## src/rtl/prefetch_queue.sv

```systemverilog
// prefetch_queue: instruction prefetch FIFO between the fetch stage and imem.
//
// Streams sequential words from imem into a tagged circular queue of
// 2**DEPTH_LOG entries ({addr[31:2], data}) and serves 16-bit and 32-bit
// instructions at any halfword address, including ones that straddle two
// words. A miss redirects the fetch stream; a fence request flushes the queue
// and issues an imem fence.
//
// Optional feature macro: PREFETCH_BYPASS_EN
//   defined   - a response arriving this cycle is visible to the hit logic as
//               if it were already stored at the tail.
//   undefined - only stored entries can hit.
//
// Ports:
//   clk, rst                 clock, synchronous active-high reset
//   pf_valid, pf_fence       fetch request / fence request (with pf_valid)
//   pf_addr[31:0]            requested PC, halfword aligned
//   pf_rdata[31:0], pf_ready instruction (upper half zero if compressed), hit
//   imem_valid, imem_fence   registered request / fence request
//   imem_instr, imem_wdata,  constant 1 / 0 / 0
//   imem_wstrb
//   imem_addr[31:0]          registered word address
//   imem_rdata, imem_ready   response data / response or fence done
module prefetch_queue #(
    parameter int unsigned DEPTH_LOG  = 3,
    parameter logic [31:0] RESET_ADDR = 32'h0
) (
    input  logic        clk,
    input  logic        rst,
    input  logic        pf_valid,
    input  logic        pf_fence,
    input  logic [31:0] pf_addr,
    output logic [31:0] pf_rdata,
    output logic        pf_ready,
    output logic        imem_valid,
    output logic        imem_fence,
    output logic        imem_instr,
    output logic [31:0] imem_addr,
    output logic [31:0] imem_wdata,
    output logic [3:0]  imem_wstrb,
    input  logic [31:0] imem_rdata,
    input  logic        imem_ready
);

    localparam int unsigned DEPTH = 2 ** DEPTH_LOG;
    localparam logic [DEPTH_LOG:0] CNT_ONE  = {{DEPTH_LOG{1'b0}}, 1'b1};
    localparam logic [DEPTH_LOG:0] CNT_FULL = {1'b1, {DEPTH_LOG{1'b0}}};

    typedef enum logic {RUN, FENCE} state_t;

    state_t               state;
    logic [29:0]          tag_mem  [DEPTH];
    logic [31:0]          data_mem [DEPTH];
    logic [DEPTH_LOG-1:0] head, tail, head_nx1;
    logic [DEPTH_LOG:0]   count, count_nxt;
    logic [29:0]          faddr, faddr_eff, fence_addr;
    logic                 discard, fence_pend;

    logic [29:0] word, word_p1;
    logic        rsp_done, rsp_ok, busy, active, fence_req, lookup;
    logic        fence_want, fence_go, fence_done, flush, push, issue;
    logic        pend_w, pend_w1;

    logic        h_v, n_v, hit, pop, miss;
    logic [29:0] h_tag, n_tag;
    logic [31:0] h_data, n_data, rdata;

    logic        unused_bits;

    assign imem_instr  = 1'b1;
    assign imem_wdata  = '0;
    assign imem_wstrb  = '0;
    assign unused_bits = ^{pf_addr[0], n_data[31:16]};

    assign word     = pf_addr[31:2];
    assign word_p1  = word + 30'd1;
    assign head_nx1 = head + 1'b1;

    assign rsp_done  = imem_valid && imem_ready;
    assign rsp_ok    = rsp_done && !imem_fence && !discard && (state == RUN);
    assign busy      = imem_valid && !imem_ready;
    // Requests are ignored while a fence is waiting for the bus to drain.
    assign active    = pf_valid && !rst && (state == RUN) && !fence_pend;
    assign fence_req = active && pf_fence;
    assign lookup    = active && !pf_fence;

    // A word counts as "on its way" only if the outstanding request will be kept.
    assign pend_w  = imem_valid && !imem_fence && !discard && (imem_addr[31:2] == word);
    assign pend_w1 = imem_valid && !imem_fence && !discard && (imem_addr[31:2] == word_p1);

    always_comb begin
        h_v    = (count != '0);
        h_tag  = tag_mem[head];
        h_data = data_mem[head];
        n_v    = (count > CNT_ONE);
        n_tag  = tag_mem[head_nx1];
        n_data = data_mem[head_nx1];
`ifdef PREFETCH_BYPASS_EN
        if (rsp_ok && (count == '0)) begin
            h_v    = 1'b1;
            h_tag  = imem_addr[31:2];
            h_data = imem_rdata;
        end
        if (rsp_ok && (count == CNT_ONE)) begin
            n_v    = 1'b1;
            n_tag  = imem_addr[31:2];
            n_data = imem_rdata;
        end
`endif
    end

    always_comb begin
        hit   = 1'b0;
        pop   = 1'b0;
        miss  = 1'b0;
        rdata = '0;
        if (lookup) begin
            if (h_v && (h_tag == word)) begin
                if (!pf_addr[1]) begin
                    hit = 1'b1;
                    if (h_data[1:0] != 2'b11) begin
                        rdata = {16'h0, h_data[15:0]};
                    end else begin
                        rdata = h_data;
                        pop   = 1'b1;
                    end
                end else if (h_data[17:16] != 2'b11) begin
                    hit   = 1'b1;
                    pop   = 1'b1;
                    rdata = {16'h0, h_data[31:16]};
                end else if (n_v && (n_tag == word_p1)) begin
                    // Straddle: only the head is consumed; head+1 keeps its low parcel's word.
                    hit   = 1'b1;
                    pop   = 1'b1;
                    rdata = {n_data[15:0], h_data[31:16]};
                end else if (!(!n_v && pend_w1)) begin
                    miss = 1'b1;
                end
            end else if (!(!h_v && pend_w)) begin
                miss = 1'b1;
            end
        end
    end

    assign pf_ready = hit;
    assign pf_rdata = rdata;

    assign flush = miss || fence_req;
    assign push  = rsp_ok && !flush;

    always_comb begin
        unique case ({push, pop})
            2'b10:   count_nxt = count + CNT_ONE;
            2'b01:   count_nxt = count - CNT_ONE;
            default: count_nxt = count;
        endcase
        if (flush) count_nxt = '0;
    end

    assign fence_done = (state == FENCE) && imem_ready;
    assign fence_want = fence_pend || fence_req;
    assign fence_go   = (state == RUN) && fence_want && !busy;
    assign faddr_eff  = fence_done ? fence_addr : (miss ? word : faddr);
    // The slot for a new response is reserved at issue time, so a push can never overflow.
    assign issue      = (((state == RUN) && !fence_want && !busy) || fence_done) &&
                        (count_nxt < CNT_FULL);

    always_ff @(posedge clk) begin
        if (push) begin
            tag_mem[tail]  <= imem_addr[31:2];
            data_mem[tail] <= imem_rdata;
        end
    end

    always_ff @(posedge clk) begin
        if (rst) begin
            state      <= RUN;
            head       <= '0;
            tail       <= '0;
            count      <= '0;
            faddr      <= RESET_ADDR[31:2];
            fence_addr <= '0;
            discard    <= 1'b0;
            fence_pend <= 1'b0;
            imem_valid <= 1'b0;
            imem_fence <= 1'b0;
            imem_addr  <= '0;
        end else begin
            count <= count_nxt;
            if (flush)     head <= tail;
            else if (pop)  head <= head_nx1;
            if (push)      tail <= tail + 1'b1;

            // A response completing in the flush cycle is simply not pushed.
            if (flush)         discard <= busy;
            else if (rsp_done) discard <= 1'b0;

            if (fence_req) begin
                fence_pend <= 1'b1;
                fence_addr <= word;
            end

            unique case (state)
                RUN: begin
                    if (fence_go) begin
                        state      <= FENCE;
                        imem_valid <= 1'b1;
                        imem_fence <= 1'b1;
                        imem_addr  <= {faddr, 2'b00};
                        fence_pend <= 1'b0;
                    end else if (issue) begin
                        imem_valid <= 1'b1;
                        imem_addr  <= {faddr_eff, 2'b00};
                        faddr      <= faddr_eff + 30'd1;
                    end else begin
                        if (rsp_done) imem_valid <= 1'b0;
                        if (miss)     faddr      <= word;
                    end
                end
                FENCE: begin
                    if (imem_ready) begin
                        state      <= RUN;
                        imem_fence <= 1'b0;
                        if (issue) begin
                            imem_valid <= 1'b1;
                            imem_addr  <= {faddr_eff, 2'b00};
                            faddr      <= faddr_eff + 30'd1;
                        end else begin
                            imem_valid <= 1'b0;
                            faddr      <= fence_addr;
                        end
                    end
                end
            endcase
        end
    end

endmodule

```

## config.mk

```make
export PLATFORM = asap7
export DESIGN_NAME = prefetch_queue
export DESIGN_NICKNAME = d
export VERILOG_FILES = /design/src/rtl/prefetch_queue.sv
export SDC_FILE = /design/constraint.sdc
export NUM_CORES = 1
export LEC_CHECK = 0
export BUFFER_PORTS_ARGS = -buffer_cell BUFx2_ASAP7_75t_R
export CAP_MARGIN = 20
export CORE_ASPECT_RATIO = 2
export CORE_MARGIN = 1.5
export CORE_UTILIZATION = 34
export CORNER = BC
export DETAILED_ROUTE_END_ITERATION = 7
export MAX_ROUTING_LAYER = M5
export PLACE_DENSITY = 0.56
export SLEW_MARGIN = 20
export SYNTH_ARGS = -nofsm -noshare
export SYNTH_HDL_FRONTEND = slang
export SYNTH_SLANG_ARGS = --single-unit
```

## constraint.sdc

```tcl
# times in ps, capacitances in fF
create_clock -name clk -period 1040 [get_ports clk]
set_clock_uncertainty 10 [all_clocks]
set_input_delay 208 -clock clk [delete_from_list [all_inputs] [get_ports clk]]
set_output_delay 208 -clock clk [all_outputs]
set_load 5 [all_outputs]
```

==> impl_metrics.toml, run 1 <==
[run_status]
outcome = "completed"

[floorplanning]
die_y_um = 59.8
fp.dieW_um = 31.4
core_sq_um = 1600
dieArea_sq_um = 1880
row_count = 209
ioPinCount = 173
start_util_pct = 34.3

[place]
io_buffers = 134
post-dp-hpwl_um = 12100
gp_congestion = 0.659
pre_cts_slack_ps = 186

[sta]
period_share_pct = 88.4
fmax_ghz = 1.09
finalMaxSlewViolations = 0
setup_tns_ps = 0
tightest_slew_ps = 237
layout_min_cycle_time_ps = 919
worst_slack_ps = 121
setup_viol = 0
max_slew_margin_pct = 25.9
hold_viol_final = 0
rsz0062_at_grt = "no"
hold_slack_ps = 29.8

[synthesis]
ys_ff_latch = 606
synth_cells = 4636
ys_warn_count = 1
ys.flop_type = "DFFHQNx1"
synth_top_area_share_pct = 32.2
syn_area_sq_um = 549
synth.distinct_cells = 49
synth_largest_area_cell = "DFFHQNx1"
syn_avg_cell_area_sq_um = 0.118
synthArstFlopShare_pct = 0
yosys-top-cells-area = "DFFHQNx1 (32%), NAND2x1 (11%), OA211x2 (10%)"
synth.yosys.seq_area_share_pct = 32.2

[route]
wl_per_cell_um = 3.47
antenna_left = 0
drc = 0
via_per_inst = 8.26
first_pass_iters = 4
drt_iter0_drc = 854
vias = 41372
routed_wl_um = 17400

[clock_network]
cts_setup_buffers = 0
clockRootBuffer = "BUFx16f"
cts_hold_buf = 0
cts_buffers = 31
clock_latency_ps = 75
h-tree-depth = 1
clkTransAtPathRegs_ps = 16
cts_sinks = 606
cts_tree = "done"
ctsResizeCount = 0
cts_buffer_depth = 3

[critical_path]
path_class = "flop to output port"
cp-start-kind = "flop"
required_ps = 822
crit_fanout = 64
cp-end-kind = "output port"
cp_data_arrival_time_ps = 701

[finish]
nFillCells = 7933
final_cell_mix = "NAND2x1 (700), DFFHQNx1 (601), OA211x2 (486)"
n_antenna_cell = 0
area_growth_pct = 2.93
mostFrequentLayoutCell = "NAND2x1"
drive_gt1_share_pct = 34.6
nets = 4532

[global_routing]
overflow = 0
grt_pass1_wl_um = 24000
grt_pass1_vias = 36459
grt_start_max_net_pins = 108
grtUsageTotal_pct = 13.8

[pwr]
ir_drop_v = 0.00265
p_per_area_nw_per_um2 = 5340
p_leak_nw = 399

[worst_hold_path]
hold_start = "faddr[8]"
hold_path.class = "flop to flop"

[job]
maxCapViolations = 0
-- per-stage QoR --
step                std cells  power, W  cell area, sq um  utilization [%]
detailed placement       4952   0.00225               548             34.2
global placement         4952   0.00224               548             34.2
CTS                      5006   0.00302               564             35.3
global route             5007   0.00309               565             35.3
floorplan                4671   0.00210               550                -
finish                   5007   0.00302               565             35.3
-- layout make-up --
type	instances	area, sq um	area share (%)
Tap cell	523	15.3	2.70
Sequential cell	606	177	31.3
Multi-Input combinational cell	3169	319	56.6
Clock inverter	8	0.977	0.173
Clock buffer	46	15.8	2.81
Inverter	418	18.4	3.25
Timing Repair Buffer	200	16.5	2.92
Tie cell	37	1.62	0.287
-- critical path, stage by stage (launching register included) --
cell      delay [ps]
DFFHQNx3          87
BUFx3             51
OA211x2           61
OR3x1             25
AO33x2            29
OR5x1             30
OR5x1             32
OR4x1             58
NOR3x1            83
OA21x2            33
BUFx2             20
-- metal layers --
metal	wire length, um	global-route usage [%]	up-vias	share of wire, %
M1	-	-	15346	-
M6	0	-	0	0
M4	1130	1.24	268	6.5
M3	9680	25.7	2046	56
M5	731	3.04	0	4.2
M7	0	-	-	0
M2	5820	20.6	23712	34
-- cells in the mapped netlist (all sizes together), types with 78 or more instances --
cell    count
XNOR2     100
OA21      349
INV       418
OA211     486
DFFHQN    606
NOR2      184
AO21      409
AND2      272
AND3       78
NAND2     702
BUF       441
OR3       231
-- registers in the layout, indices dropped and copies added (netlist names), named ones only --
register and count:
data_mem 256, tag_mem 240, imem_addr 32, faddr 30, fence_addr 30, count 4
head 3, tail 3, discard 1, fence_pend 1, imem_fence 1, imem_valid 1
state 1
-- power by group --
group          switching (W)  internal (W)  total, W
combinational       0.000488      0.000541   0.00103
sequential          0.000111       0.00108   0.00119
clock               0.000335      0.000460  0.000794
total               0.000934       0.00208   0.00302
-- cell families after synthesis --
logic type | synth area share (%)
AND/OR/NAND/NOR | 26.8
AO/OA/AOI/OAI | 28.1
buffers and inverters | 9.61
flip-flops | 32.2
XOR/XNOR | 3.25
other | 0.0159
-- final timing paths --
| path | endpoint | slack (ps) | cells past startpoint |
|---|---|---|---|
| max | pf_rdata[26] | 121 | 10 |
| min | faddr[8] | 30 | 1 |
| max reg2reg | imem_addr[28] | 181 | 16 |
| min reg2reg | faddr[8] | 30 | 1 |
Power figures use the tool's default switching activity.
==> inputs of run 2 (changes only) <==
--- a/config.mk
+++ b/config.mk
@@ -9,11 +9,11 @@
 export CAP_MARGIN = 20
 export CORE_ASPECT_RATIO = 2
 export CORE_MARGIN = 1.5
-export CORE_UTILIZATION = 34
+export CORE_UTILIZATION = 45
 export CORNER = BC
 export DETAILED_ROUTE_END_ITERATION = 7
 export MAX_ROUTING_LAYER = M5
-export PLACE_DENSITY = 0.56
+export PLACE_DENSITY = 0.68
 export SLEW_MARGIN = 20
 export SYNTH_ARGS = -nofsm -noshare
 export SYNTH_HDL_FRONTEND = slang
==> constraint.sdc (replaced) <==
# times in ps, capacitances in fF
create_clock -name clk -period 870 [get_ports clk]
set_clock_uncertainty 10 [all_clocks]
set_input_delay 174 -clock clk [delete_from_list [all_inputs] [get_ports clk]]
set_output_delay 174 -clock clk [all_outputs]
set_load 5 [all_outputs]
==> run 2 against run 1 <==
  * Combinational power increased by 19%
  * First-iteration DRC count increased by 25%
  * Power increased by 18%
  * Count of clock-buffer cells in the layout increased by 1
  * Worst hold slack about the same
  * Sequential share of layout area increased by 0.11 points
  * Flip-flop and latch count unchanged
  * Critical endpoint is now pf_rdata[17]
  * Largest cell class unchanged
==> impl_metrics.toml, run 2 (synthesized netlist as in run 1, its figures left out) <==
[clock_network]
cts_sinks = 606
cts_hold_buf = 0
clkTransAtPathRegs_ps = 21
cts_setup_buffers = 0
h-tree-depth = 1
ctsResizeCount = 0
cts_tree = "done"
clock_latency_ps = 78
clockRootBuffer = "BUFx16f"
cts_buffers = 30
cts_buffer_depth = 3

[worst_hold_path]
hold_start = "faddr[8]"
hold_end = "faddr[8]"
hold_path.class = "flop to flop"
hold_depth = 1

[finish]
stdcell_area_sq_um = 563
n_antenna_cell = 0
mostFrequentLayoutCell = "NAND2x1"
area_growth_pct = 2.58
drive_gt1_share_pct = 35.0
final_cell_mix = "NAND2x1 (700), DFFHQNx1 (601), OA211x2 (486)"
largestRegisters = "data_mem: 256 flops, tag_mem: 240 flops, imem_addr: 32 flops"
nets = 4554
top_register = "data_mem"
largest_reg_flops = 256

[place]
io_buffers = 134
post-dp-hpwl_um = 11100
dpl_cell_area_sq_um = 546
gp_congestion = 0.679

[floorplanning]
fp.dieW_um = 27.7
start_util_pct = 45.2
core_sq_um = 1210
row_count = 182
ioPinCount = 173
dieArea_sq_um = 1450
die_y_um = 52.4

[route]
routed_wl_um = 15900
drt_iter0_drc = 1067
first_pass_iters = 4
wl_per_cell_um = 3.26
drc = 0
antenna_left = 0
vias = 41416
via_per_inst = 8.50

[critical_path]
cp.buffers_inverters = 3
reg2reg_to = "faddr[26]"
required_ps = 686
path_cells = "BUFx6f > NOR2x1 > OA211x2 > AO21x1 > OA21x2 > OR4x1 > OR5x1 > OR4x1 > NOR3x1 > BUFx3 > OA21x2 > BUFx2"
max_stage_delay_ps = 70
rr_worst_depth = 16
path_class = "flop to output port"
slowest_stage = "DFFHQNx3"
critPathTopFamily = "simple AND/OR/NAND/NOR gates"
cp-start-kind = "flop"
ff2ff_setup_slack_ps = 127
cp_data_arrival_time_ps = 630
crit_fanout = 62
cp-end-kind = "output port"

[run_status]
outcome = "completed"

[global_routing]
use_m3_pct = 30.0
m2_usage_pct = 24.7
grt_pass1_vias = 36514
grtUsageTotal_pct = 16.4
overflow = 0
grt_pass1_wl_um = 22400
m4_usage_pct = 1.35
grt_most_used_layer = "M3"
grt_start_max_net_pins = 91

[sta]
max_slew_margin_pct = 32.9
setup_tns_ps = 0
finalMaxSlewViolations = 0
period_share_pct = 93.6
rsz0062_at_grt = "no"
layout_min_cycle_time_ps = 814
setup_viol = 0
tightest_slew_ps = 215
hold_viol_final = 0
fmax_ghz = 1.23

[pwr]
switching_share_pct = 30.9
p_switching_w = 0.00110
pwr-share-seq_pct = 39.9
p_per_area_nw_per_um2 = 6350
ir_drop_v = 0.00343
pwr-share-clk_pct = 25.8
p_int_w = 0.00247
comb_power_share_pct = 34.3
p_leak_nw = 402

[job]
maxCapViolations = 0
==> run 2: changes by cell type in the layout (fill, tap and decap cells not counted), moves of 2 or more <==
cell / previous run / this run
BUFx2: 139 / 142
BUFx24: 30 / 28
BUFx3: 53 / 59
BUFx6f: 12 / 29
CKINVDCx5p33: 0 / 2
INVx6: 2 / 0
==> run 2: stage by stage <==
step	hold WS, ps	instances	power [W]	utilization (%)	worst slack (ps)
floorplan	27.8	4671	0.00251	-	130
CTS	29.5	4872	0.00357	46.4	84.2
detailed placement	29.3	4816	0.00267	45.0	81.3
finish	29.8	4873	0.00357	46.4	56.0
global route	30.6	4873	0.00365	46.4	63.4
global placement	29.1	4816	0.00267	45.0	82.9
==> run 2: power by group through the flow <==
stage	Sequential (W)	Combinational [W]	Clock [W]
after floorplan	0.00143	0.00108	0
after CTS	0.00142	0.00122	0.000924
after global routing	0.00143	0.00127	0.000953
final	0.00142	0.00123	0.000923
after global placement	0.00146	0.00121	0
after detailed placement	0.00146	0.00121	0
==> run 2: area by class of cell <==
type                       instances  area [sq um]
fill                            6281           650
multi-input combinational       3169           319
clock buffer                      47          15.3
clock inverter                     9          1.25
sequential                       606           177
tap                              364          10.6
timing repair buffer             223          19.5
tie                               37          1.62
inverter                         418          18.4
==> run 2: worst max path at each step <==
stage | start | end | slack, ps | depth (start not counted)
final | flop | pf_rdata[17] | 56 | 12
after global placement | pf_addr[2] | faddr[26] | 83 | 17
after detailed placement | pf_addr[2] | faddr[26] | 81 | 17
after global routing | flop | pf_rdata[17] | 63 | 11
after floorplan | pf_addr[4] | pf_rdata[10] | 130 | 17
after CTS | flop | pf_rdata[17] | 84 | 11
==> run 2: per-layer routing <==
layer	vias up	share of wire, %	routed length (um)
M1	15393	-	-
M2	23243	32	5030
M3	2494	55	8730
M4	286	8.0	1270
M5	0	5.4	863
M6	0	0	0
M7	-	0	0
==> run 2: worst register-to-register path: stages (launching register included) <==
cell	delay, ps
DFFHQNx3	70
BUFx6f	29
NOR2x1	110
OA211x2	51
AO21x1	21
OA21x2	20
OR4x1	28
OR5x1	34
OR4x1	54
AND2x4	37
AO21x2	37
AO221x1	50
NOR3x1	35
AND3x1	56
AND2x2	42
AND5x1	34
AO211x2	18
==> inputs of run 3 (changes only) <==
--- a/config.mk
+++ b/config.mk
@@ -5,6 +5,7 @@
 export SDC_FILE = /design/constraint.sdc
 export NUM_CORES = 1
 export LEC_CHECK = 0
+export ABC_AREA = 1
 export BUFFER_PORTS_ARGS = -buffer_cell BUFx2_ASAP7_75t_R
 export CAP_MARGIN = 20
 export CORE_ASPECT_RATIO = 2
==> run 3 against run 2 <==
  * Routed wire length is 9.4% higher
  * Count of clock-buffer cells in the layout stayed put
  * Combinational power is 3% lower
  * Non-clock buffer count is 42 higher
  * Critical endpoint is now pf_rdata[27]
  * Largest cell class unchanged
  * Largest power group unchanged
==> impl_metrics.toml, run 3 <==
[sta]
rsz0062_at_grt = "no"
tightest_slew_ps = 286
max_slew_margin_pct = 10.7
setup_tns_ps = 0
hold_viol_final = 0
period_share_pct = 91.0
fmax_ghz = 1.26
layout_min_cycle_time_ps = 791
setup_viol = 0
finalMaxSlewViolations = 0

[synthesis]
synth_cells = 5162
ys_warn_count = 1
synthAdderAreaFrac_pct = 0
yosys-top-cells-area = "DFFHQNx1 (29%), AO21x1 (12%), NAND2x1 (9.9%)"
ys_ff_latch = 606
synth_top_area_share_pct = 29.4
synth_largest_area_cell = "DFFHQNx1"
yosysMostFrequentCell = "AO21x1"
synth_comb_area_leader = "compound AO/OA/AOI/OAI gates"
synth.yosys.seq_area_share_pct = 29.4
synthArstFlopShare_pct = 0
synthSimpleGateAreaFrac_pct = 25.7
synth_compound_gate_area_share_pct = 32.4
syn_avg_cell_area_sq_um = 0.116
synth_xor_area_share_pct = 3.08
syn_area_sq_um = 601
ys_top_cells_by_count = "AO21x1 (822), NAND2x1 (678), DFFHQNx1 (606), NOR2x1 (525), INVx1 (487)"
ys.flop_type = "DFFHQNx1"
synth.distinct_cells = 45

[pwr]
p_per_area_nw_per_um2 = 5650
ir_drop_v = 0.00402
p_leak_nw = 413

[critical_path]
cp_data_arrival_time_ps = 607
rr_worst_depth = 26
path_cells = "BUFx6f > AO21x1 > AO21x1 > AO21x1 > NAND2x1 > XOR2x2 > NOR2x1 > NAND2x1 > NOR2x1 > NAND2x1 > NOR3x1 > BUFx3 > INVx1 > AOI21x1 > BUFx2"
ff2ff_setup_slack_ps = 143
cp-start-kind = "flop"
slowest_stage = "DFFHQNx3"
path_class = "flop to output port"
max_stage_delay_ps = 75
crit_fanout = 90
cp-end-kind = "output port"
required_ps = 686
reg2reg_to = "faddr[11]"
r2r-start = "head[1]"

[route]
first_pass_iters = 4
m3_length_um = 9940
drt_iter0_drc = 891
wl_m4_um = 1400
antenna_left = 0
routed_wl_um = 17400
vias = 45207
top_layer = "M5"
drc = 0
via_per_inst = 8.15
wl_per_cell_um = 3.13
drt-m2-wl_um = 5430

[clock_network]
clkTransAtPathRegs_ps = 17
ctsResizeCount = 0
clock_latency_ps = 81
cts_setup_buffers = 0
cts_buffers = 30
h-tree-depth = 1
cts_buffer_depth = 3
clockRootBuffer = "BUFx16f"
cts_sinks = 606
cts_tree = "done"
cts_hold_buf = 0

[finish]
largest_reg_flops = 256
largestRegisters = "data_mem: 256 flops, tag_mem: 240 flops, imem_addr: 32 flops"
area_growth_pct = 3.88
final_cell_mix = "AO21x1 (822), NAND2x1 (669), DFFHQNx1 (601)"
nets = 5118
top_register = "data_mem"
drive_gt1_share_pct = 20.4
n_antenna_cell = 0
stdcell_area_sq_um = 624
mostFrequentLayoutCell = "AO21x1"

[place]
gp_congestion = 0.696
io_buffers = 134
dpl_cell_area_sq_um = 606
post-dp-hpwl_um = 12600

[global_routing]
grtUsageTotal_pct = 16.6
grt_pass1_vias = 40186
overflow = 0
grt_start_max_net_pins = 91
grt_pass1_wl_um = 24800

[floorplanning]
dieArea_sq_um = 1580
die_y_um = 54.7
core_sq_um = 1320
start_util_pct = 45.4
fp.dieW_um = 28.8
row_count = 190
ioPinCount = 173

[worst_hold_path]
hold_start = "faddr[21]"
hold_path.class = "flop to flop"
hold_end = "faddr[21]"
hold_depth = 1

[job]
maxCapViolations = 0

[run_status]
outcome = "completed"
## run 3: changes by cell type in the layout (fill, tap and decap cells not counted), sizes merged, moves of 125 or more
cell and change:
AND2 -218, AO21 +413, AOI21 +161, NOR2 +347, OA211 -478, OAI21 +125
OR3 -231
## run 3: worst max-delay path: cells and delay by family, from the launching register on
| kind | cells | cell delay [ps] |
|---|---|---|
| compound gates | 4 | 92 |
| xor+xnor | 1 | 31 |
| buf+inv | 4 | 149 |
| flops | 1 | 75 |
| simple gates | 6 | 83 |
## run 3: cell families (layout without fill, tap and decap cells)
kind of cell | Yosys count | in the layout
other cells | 2 | 37
flops | 606 | 606
compound gates | 1875 | 1875
buf+inv | 937 | 813
xor+xnor | 115 | 115
simple gates | 1627 | 1627
## run 3: stage by stage
step                worst slack (ps)  instances  hold WS (ps)  total power, W  utilization [%]
floorplan                        204       5197          25.0         0.00239                -
detailed placement              80.1       5493          26.0         0.00256             45.8
finish                          78.7       5549          26.5         0.00353             47.1
global route                    76.6       5549          27.5         0.00360             47.1
CTS                              104       5549          26.5         0.00353             47.1
global placement                85.2       5493          25.8         0.00255             45.8
## run 3: worst max path at each step
stage	from	end	slack (ps)
2_1_floorplan	pf_addr[4]	pf_rdata[0]	204
3_3_place_gp	pf_addr[2]	imem_addr[4]	85
3_5_place_dp	pf_addr[2]	imem_addr[6]	80
4_1_cts	flop	pf_rdata[27]	104
5_1_grt	flop	pf_rdata[27]	77
6_report	flop	pf_rdata[27]	79
## run 3: cell type report
type	instances	area, sq um
tie cells	37	1.62
clock buffers	47	16.8
well taps	476	13.9
clock inverters	9	1.66
repair buffers	265	23.4
fillers	7028	700
flip-flops and latches	606	177
inverters	492	21.7
multi-input cells	3617	368
## run 3: power by group
part / switching, W / internal [W] / leakage, nW
Clock: 0.000411 / 0.000588 / 18.1
Combinational: 0.000674 / 0.000515 / 306
Sequential: 0.000105 / 0.00124 / 89.5
Total: 0.00119 / 0.00234 / 413
## run 3: layer usage
metal,global-route usage (%),vias up
M1,-,16828
M2,24.7,25451
M3,31.8,2683
M4,1.23,245
M5,3.06,0
M6,-,0
M7,-,-
